### config.mk
export PLATFORM = ihp-sg13g2
export DESIGN_NAME = serial_frame_tx
export DESIGN_NICKNAME = d
export VERILOG_FILES = /design/src/rtl/serial_frame_tx.sv
export SDC_FILE = /design/constraint.sdc
export NUM_CORES = 1
export LEC_CHECK = 0
export ABC_AREA = 1
export BUFFER_PORTS_ARGS = -buffer_cell sg13g2_buf_2
export CAP_MARGIN = 10
export CORE_AREA = 20 20 83 86
export CTS_BUF_LIST = sg13g2_buf_2
export CTS_CLUSTER_DIAMETER = 60
export CTS_CLUSTER_SIZE = 5
export DETAILED_ROUTE_END_ITERATION = 8
export DIE_AREA = 0 0 103 106
export GPL_TIMING_DRIVEN = 1
export HOLD_SLACK_MARGIN = 0.08
export PLACE_DENSITY = 0.82
export SKIP_LAST_GASP = 1
export SLEW_MARGIN = 20
export SYNTH_ARGS = -nofsm -noshare
export SYNTH_HDL_FRONTEND = slang
export SYNTH_SLANG_ARGS = --single-unit
### constraint.sdc
create_clock -name clock -period 1 [get_ports clock]
set_input_delay 0.2 -clock clock [delete_from_list [all_inputs] [get_ports clock]]
set_output_delay 0.2 -clock clock [all_outputs]
set_load 0.01 [all_outputs]
### src/rtl/serial_frame_tx.sv
// Framing transmitter: takes a parallel word, waits for the downstream detector,
// then sends a start pulse, preamble, MSB-first payload and an idle gap serially.
module serial_frame_tx #(
  parameter int unsigned      DATA_W  = 8,
  parameter int unsigned      PRE_W   = 4,
  parameter logic [PRE_W-1:0] PRE     = 4'b1101,
  parameter int unsigned      GAP_CYC = 2
) (
  input  logic              clock,
  input  logic              rst,
  input  logic              load,
  input  logic [DATA_W-1:0] data_in,
  input  logic              ready_in,
  output logic              start,
  output logic              serialout,
  output logic              busy,
  output logic              done
);

  localparam int unsigned MAX_LEN = (PRE_W > DATA_W)
                                    ? ((PRE_W > GAP_CYC) ? PRE_W : GAP_CYC)
                                    : ((DATA_W > GAP_CYC) ? DATA_W : GAP_CYC);
  localparam int unsigned CNT_W   = $clog2(MAX_LEN + 1);

  typedef enum logic [2:0] {
    S_IDLE  = 3'd0,
    S_WAIT  = 3'd1,
    S_START = 3'd2,
    S_PRE   = 3'd3,
    S_DATA  = 3'd4,
    S_GAP   = 3'd5
  } state_t;

  state_t             state_q, state_n;
  logic [CNT_W-1:0]   cnt_q, cnt_n;
  logic [DATA_W-1:0]  sreg_q, sreg_n;
  logic [PRE_W-1:0]   pre_q, pre_n;
  logic               start_n, ser_n, busy_n, done_n;

  // Next-state and next-output decode; outputs describe the state being entered.
  always_comb begin
    state_n = state_q;
    cnt_n   = cnt_q;
    sreg_n  = sreg_q;
    pre_n   = pre_q;
    start_n = 1'b0;
    ser_n   = 1'b0;
    busy_n  = busy;
    done_n  = 1'b0;

    unique case (state_q)
      S_IDLE: begin
        busy_n = 1'b0;
        if (load) begin
          sreg_n  = data_in;
          cnt_n   = '0;
          busy_n  = 1'b1;
          state_n = S_WAIT;
        end
      end

      S_WAIT: begin
        if (ready_in) begin
          start_n = 1'b1;
          cnt_n   = '0;
          state_n = S_START;
        end
      end

      S_START: begin
        ser_n   = PRE[PRE_W-1];
        pre_n   = PRE << 1;
        cnt_n   = CNT_W'(PRE_W - 1);
        state_n = S_PRE;
      end

      S_PRE: begin
        if (cnt_q == '0) begin
          // Last preamble bit done: present payload MSB on entry to DATA.
          ser_n   = sreg_q[DATA_W-1];
          sreg_n  = sreg_q << 1;
          cnt_n   = CNT_W'(DATA_W - 1);
          state_n = S_DATA;
        end else begin
          ser_n = pre_q[PRE_W-1];
          pre_n = pre_q << 1;
          cnt_n = cnt_q - CNT_W'(1);
        end
      end

      S_DATA: begin
        if (cnt_q == '0) begin
          cnt_n   = CNT_W'(GAP_CYC - 1);
          state_n = S_GAP;
        end else begin
          ser_n  = sreg_q[DATA_W-1];
          sreg_n = sreg_q << 1;
          cnt_n  = cnt_q - CNT_W'(1);
        end
      end

      S_GAP: begin
        if (cnt_q == '0) begin
          busy_n  = 1'b0;
          done_n  = 1'b1;
          cnt_n   = '0;
          state_n = S_IDLE;
        end else begin
          cnt_n = cnt_q - CNT_W'(1);
        end
      end

      default: begin
        busy_n  = 1'b0;
        cnt_n   = '0;
        state_n = S_IDLE;
      end
    endcase
  end

  // State and registered outputs.
  always_ff @(posedge clock or negedge rst) begin
    if (!rst) begin
      state_q   <= S_IDLE;
      cnt_q     <= '0;
      sreg_q    <= '0;
      pre_q     <= '0;
      start     <= 1'b0;
      serialout <= 1'b0;
      busy      <= 1'b0;
      done      <= 1'b0;
    end else begin
      state_q   <= state_n;
      cnt_q     <= cnt_n;
      sreg_q    <= sreg_n;
      pre_q     <= pre_n;
      start     <= start_n;
      serialout <= ser_n;
      busy      <= busy_n;
      done      <= done_n;
    end
  end

endmodule

==> results of run 1 <==
[flip-flops by register name, indices dropped and copies added (netlist names)]
name and flops:
cnt_q 4, serialout 1, pre_q 3, busy 1, start 1, done 1
state_q 3, sreg_q 8
[power by group through the flow]
stage               Sequential (mW)  Clock, mW  Combinational (mW)
floorplan                      1.81          0               0.928
CTS                            1.81      0.302                1.36
global placement               1.82          0                1.27
detailed placement             1.83          0                1.34
global route                   1.85      0.333                1.87
finish                         1.83      0.300                1.69
[routing by layer]
metal   global-route usage (%)  up-vias  part of all wire, %
Metal2                   15.22      541                   52
Metal4                  0.1839        0                  9.1
Metal3                   7.406       60                   39
Metal5                       0        -                    0
Metal1                       -      601                    -
[kinds of logic after synthesis]
family	Yosys count
AO/OA/AOI/OAI	9
flip-flops	22
buffers and inverters	15
AND/OR/NAND/NOR	105
XOR/XNOR	2
[how the worst min path moves through the flow]
stage | to | start | depth (start not counted)
final | start | ready_in | 2
after global routing | start | ready_in | 2
after CTS | start | ready_in | 2
after detailed placement | busy | busy | 2
after global placement | busy | busy | 2
after floorplan | cnt_q[3] | cnt_q[3] | 2
[critical path: stages (launching register included)]
cell and delay [ns]:
dfrbpq_2 0.24, inv_4 0.05, nand3_1 0.05, buf_4 0.11, nand2_2 0.07, buf_2 0.10
nor2_1 0.09, nand2_1 0.08, nand2_1 0.06, nand2_1 0.06
[stage by stage]
stage | hold slack (ns) | TNS, ns
4_1_cts | 0.1503 | -0.02144
5_1_grt | 0.1398 | -1.001
6_report | 0.1557 | -0.02502
3_3_place_gp | 0.2747 | 0
3_5_place_dp | 0.2806 | -0.06722
2_1_floorplan | 0.2621 | 0
[cell usage after synthesis (all sizes together)]
master / count
nand2: 59
xnor2: 2
nand2b: 2
nand3b: 2
nor3: 1
buf: 4
dfrbpq: 22
nand3: 27
a21oi: 4
nor2b: 3
inv: 11
nor2: 11
a21o: 1
o21ai: 4
[area by class of cell]
class / count / area share [%]
Clock buffer: 5 / 1.716
Multi-Input combinational cell: 116 / 38.64
Clock inverter: 2 / 0.4118
Inverter: 11 / 2.539
Sequential cell: 22 / 41.04
Timing Repair Buffer: 43 / 15.65
[repair_timing]
action                     in CTS  in global routing
cloned                          0                  0
setup buffers                   0                 13
pin swaps                       0                 15
hold endpoints to repair        0                  0
setup endpoints to repair      10                 19
gates resized for setup         4                 22
==> impl_metrics.json, run 1 <==
{
  "final_core_util_pct": 70.05,
  "p_seq_share_pct": 47.9,
  "endpoint": "busy",
  "grt_pass1_vias": 1092,
  "p_int_mw": 2.527,
  "grt_overflow": 0,
  "grt_antenna_before_repair": 0,
  "drv_fanout": 0,
  "synth_compound_area_share_pct": 3.946,
  "synth_cell_types": 19,
  "portBuffers": 15,
  "r2r_start": "state_q[2]",
  "drive_gt1_share_pct": 28.14,
  "r2r_cells": 9,
  "finalHoldViolCount": 0,
  "r2r_end": "busy",
  "nets": 211,
  "synth_xor_area_share_pct": 1.343,
  "violations": "setup timing",
  "design_area_mm2": 0.002644,
  "via_per_inst": 6.040,
  "status": "finished, violations left",
  "setup_violations": 1,
  "clock-sinks": 22,
  "p_switching_mw": 1.293,
  "io_pins": 16,
  "wl_per_cell_um": 22.19,
  "powerDensity_mw_per_mm2": 1445,
  "synth_comb_area_leader": "simple AND/OR/NAND/NOR gates",
  "die_h_um": 106,
  "ys_seq_elements": 22,
  "dpl_cell_area_mm2": 0.002382,
  "drv_slew": 0,
  "synth_top_area_share_pct": 49.87,
  "layout_common_cells": "47 x nand2_1, 27 x nand3_1, 26 x buf_2",
  "synth_area_leaders": "dfrbpq_1 50%, nand2_1 18%, nand3_1 11%, nor2_1 3.0%, inv_1 2.3%",
  "reg2reg_slack_ns": -0.03,
  "crit_start": "state_q[2]",
  "cp.arrival_ns": 1.12,
  "cp-start-kind": "flip-flop",
  "combPwrFrac_pct": 44.2,
  "synthMuxAreaShare_pct": 0,
  "cts_tree": "done",
  "num_antenna_cells": 0,
  "vdd_ir_drop_max_mv": 23.47,
  "period_needed_ns": 1.025,
  "min_path_type": "in2reg",
  "critical_path.max_fanout": 5,
  "drt-metal2-wl_um": 2293,
  "area_growth_pct": 22.33,
  "fmax_mhz": 975.6,
  "drcViolationCount": 0,
  "finClkSkew_ns": 0.01180,
  "synth.largest_area_cell": "dfrbpq_1",
  "seq_area_mm2": 0.001085,
  "ant_nets": 0,
  "syn_area_mm2": 0.002161,
  "gp_congestion": 0.5084,
  "cap_violations": 0,
  "routed-wl-metal3_um": 1720,
  "start_util_pct": 57.26,
  "wl_metal4_um": 402,
  "clock_path_buffers": 2,
  "fp-row-count": 16,
  "grt_usage_pct": 5.394,
  "dp_hpwl_um": 3057,
  "slew_headroom_pct": 92.93,
  "syn-num-nets": 165,
  "crit_type": "reg2reg",
  "power_frac_clock_pct": 7.9,
  "cp.required_ns": 1.09,
  "dpl.cell_count": 180,
  "syn_avg_cell_area_um2": 14.12,
  "synth-simple-area-share_pct": 39.55,
  "finalCritPeriodShare_pct": 102.5,
  "coreArea_mm2": 0.003774,
  "drt_pass1_iterations": 4,
  "numCtsBuffers": 5,
  "die_area_mm2": 0.01092,
  "die_x_um": 103,
  "switching_share_pct": 33.86,
  "drt_iter0_drc": 123,
  "clock_latency_ns": 0.20,
  "cts_hold_buf": 0,
  "setup_ws_ns": -0.02502,
  "routed_wl_um": 4415,
  "fin_cells": 199,
  "p_total_mw": 3.821,
  "fillers": 198,
  "grt_max_degree": 9,
  "multi_input_area_mm2": 0.001022,
  "max_slew.worst_pin.slew_ns": 0.1773,
  "final_common_cell": "nand2_1",
  "synthCells": 153,
  "ys_seq_area_share_pct": 49.87,
  "htreeDepth": 2,
  "tap_cells": 0,
  "worstSetupEndpointType": "flip-flop",
  "pre_cts_slack_ns": -0.03899,
  "clkTransAtPathRegs_ns": 0.07,
  "ys_warn_count": 1,
  "rsz0062_at_grt": "yes",
  "num_vias": 1202,
  "power_leakage_nw": 84.44,
  "grt_first_pass_wirelength_um": 6379,
  "cts_root_buf": "buf_2"
}
No activity file was read; power rests on OpenSTA's default activity.
==> run 2: changes to the inputs <==
--- a/config.mk
+++ b/config.mk
@@ -8,15 +8,16 @@
 export ABC_AREA = 1
 export BUFFER_PORTS_ARGS = -buffer_cell sg13g2_buf_2
 export CAP_MARGIN = 10
-export CORE_AREA = 20 20 83 86
+export CORE_MARGIN = 20
+export CORE_UTILIZATION = 55
 export CTS_BUF_LIST = sg13g2_buf_2
 export CTS_CLUSTER_DIAMETER = 60
 export CTS_CLUSTER_SIZE = 5
 export DETAILED_ROUTE_END_ITERATION = 8
-export DIE_AREA = 0 0 103 106
 export GPL_TIMING_DRIVEN = 1
 export HOLD_SLACK_MARGIN = 0.08
 export PLACE_DENSITY = 0.82
+export RECOVER_POWER = 100
 export SKIP_LAST_GASP = 1
 export SLEW_MARGIN = 20
 export SYNTH_ARGS = -nofsm -noshare
==> run 2 against run 1 <==
Critical endpoint is now state_q[2]. Largest power group unchanged. Die area decreased by 3.4%. Via count hardly changed. Hold slack better by 0.0059 ns. Register-to-register slack hardly changed. Utilization is 6.1 points higher. Sequential share of layout area is 0.81 points lower. The flow still finishes with violations (setup timing).
==> impl_metrics.json, run 2 (synthesized netlist as in run 1, its figures left out) <==
{
  "status": "finished, violations left",
  "violations": "setup timing",
  "cts_tree": "done",
  "vdd_ir_drop_max_mv": 10.27,
  "cp-start-kind": "flip-flop",
  "num_vias": 1201,
  "clock-sinks": 22,
  "crit_start": "state_q[2]",
  "io_pins": 16,
  "fp-row-count": 15,
  "area_growth_pct": 24.60,
  "gp_congestion": 0.5083,
  "coreArea_mm2": 0.003538,
  "worstSetupEndpointType": "flip-flop",
  "fin_cells": 210,
  "min_path_type": "in2reg",
  "pre_cts_slack_ns": 0.004578,
  "layout_common_cells": "48 x nand2_1, 33 x buf_1, 27 x nand3_1",
  "power_leakage_nw": 67.26,
  "r2r_start": "state_q[2]",
  "regMostFlops": "sreg_q",
  "grt_max_degree": 9,
  "cts_hold_buf": 0,
  "drv_fanout": 0,
  "powerDensity_mw_per_mm2": 1409,
  "cap_violations": 0,
  "die_area_mm2": 0.01054,
  "grt_pass1_vias": 1124,
  "routed_wl_um": 4085,
  "p_seq_share_pct": 47.6,
  "setup_ws_ns": -0.01688,
  "reg2reg_slack_ns": -0.02,
  "num_antenna_cells": 0,
  "grt_usage_pct": 5.340,
  "fillers": 175,
  "rsz0062_at_grt": "yes",
  "die_h_um": 102.7,
  "finClkSkew_ns": 0.006899,
  "nets": 222,
  "period_needed_ns": 1.017,
  "crit_type": "reg2reg",
  "dpl.cell_count": 183,
  "drive_gt1_share_pct": 22.86,
  "portBuffers": 15,
  "drv_slew": 0,
  "switching_share_pct": 32.78,
  "finalHoldViolCount": 0,
  "start_util_pct": 61.08,
  "clkTransAtPathRegs_ns": 0.07,
  "combPwrFrac_pct": 44.8,
  "fmax_mhz": 983.4,
  "drt_pass1_iterations": 4,
  "final_common_cell": "nand2_1",
  "p_total_mw": 3.795,
  "biggestRegsByFlops": "sreg_q x8, cnt_q x4",
  "dp_hpwl_um": 2800,
  "cts_root_buf": "buf_2",
  "slew_headroom_pct": 91.28,
  "die_x_um": 102.7,
  "power_frac_clock_pct": 7.6,
  "via_per_inst": 5.719,
  "finalCritPeriodShare_pct": 101.7,
  "largest_register_ffs": 8,
  "ant_nets": 0,
  "max_slew.worst_pin.slew_ns": 0.2186,
  "cp.required_ns": 1.08,
  "htreeDepth": 2,
  "clock_path_buffers": 2,
  "grt_antenna_before_repair": 0,
  "clock_latency_ns": 0.20,
  "tap_cells": 0,
  "cp.arrival_ns": 1.10,
  "drcViolationCount": 0,
  "p_switching_mw": 1.244,
  "grt_overflow": 0,
  "wl_per_cell_um": 19.45,
  "hp-start": "ready_in",
  "setup_violations": 2,
  "numCtsBuffers": 5,
  "grt_first_pass_wirelength_um": 6336,
  "p_int_mw": 2.551,
  "drt_iter0_drc": 74,
  "critical_path.max_fanout": 4
}
run 2: cell count changes in the layout (fill, tap and decap cells not counted), sizes merged:
cell,previous run,this run
buf,48,59
run 2: layout make-up:
| type | instances | area (um2) | area share (%) |
|---|---|---|---|
| clock inverters | 2 | 10.89 | 0.4043 |
| clock buffers | 5 | 45.36 | 1.685 |
| multi-input cells | 116 | 1005 | 37.33 |
| repair buffers | 54 | 475.4 | 17.65 |
| inverters | 11 | 72.58 | 2.695 |
| flip-flops and latches | 22 | 1083 | 40.23 |
run 2: final timing paths:
| check | depth (start not counted) | end |
|---|---|---|
| setup / recovery | 8 | state_q[2] |
| hold / removal | 2 | start |
| setup reg to reg | 8 | state_q[2] |
| hold reg to reg | 2 | sreg_q[4] |
| max in group asynchronous | 3 | state_q[1] |
| min in group asynchronous | 1 | sreg_q[7] |
run 2: what timing repair did:
item | in CTS | in global routing
setup buffers | 4 | 17
endpoints found under the setup margin | 7 | 16
hold endpoints to repair | 0 | 0
pin swaps | 1 | 14
resized for setup | 5 | 16
run 2: metrics by stage:
step	setup TNS [ns]	util, %	hold slack [ns]	area (um2)
4_1_cts	0	71.59	0.1498	2533
3_5_place_dp	0	68.41	0.2827	2420
2_1_floorplan	0	-	0.2621	2161
3_3_place_gp	0	68.41	0.2778	2420
5_1_grt	-0.9247	76.10	0.1405	2693
6_report	-0.02765	76.10	0.1616	2693
run 2: critical path, cell delays in order (launching register included):
cell	delay (ns)
dfrbpq_2	0.22
buf_2	0.10
buf_2	0.09
nand3_1	0.14
nand3_1	0.10
nand2_2	0.08
nand2_1	0.06
nand2_1	0.06
nand2_1	0.04
run 2: power by group through the flow:
stage          Clock, mW  Combinational (mW)  Sequential (mW)
3_5_place_dp           0                1.32             1.83
4_1_cts            0.305                1.39             1.81
6_report           0.288                1.70             1.81
5_1_grt            0.334                1.90             1.83
2_1_floorplan          0               0.928             1.81
3_3_place_gp           0                1.28             1.82
run 2: layer usage:
metal / GRT usage, % / up-vias / wire length (um) / part of all wire, %
Metal1: - / 624 / - / -
Metal2: 13.40 / 515 / 1977 / 48
Metal3: 8.580 / 62 / 1758 / 43
Metal4: 0 / 0 / 348 / 8.5
Metal5: 0 / - / 0 / 0
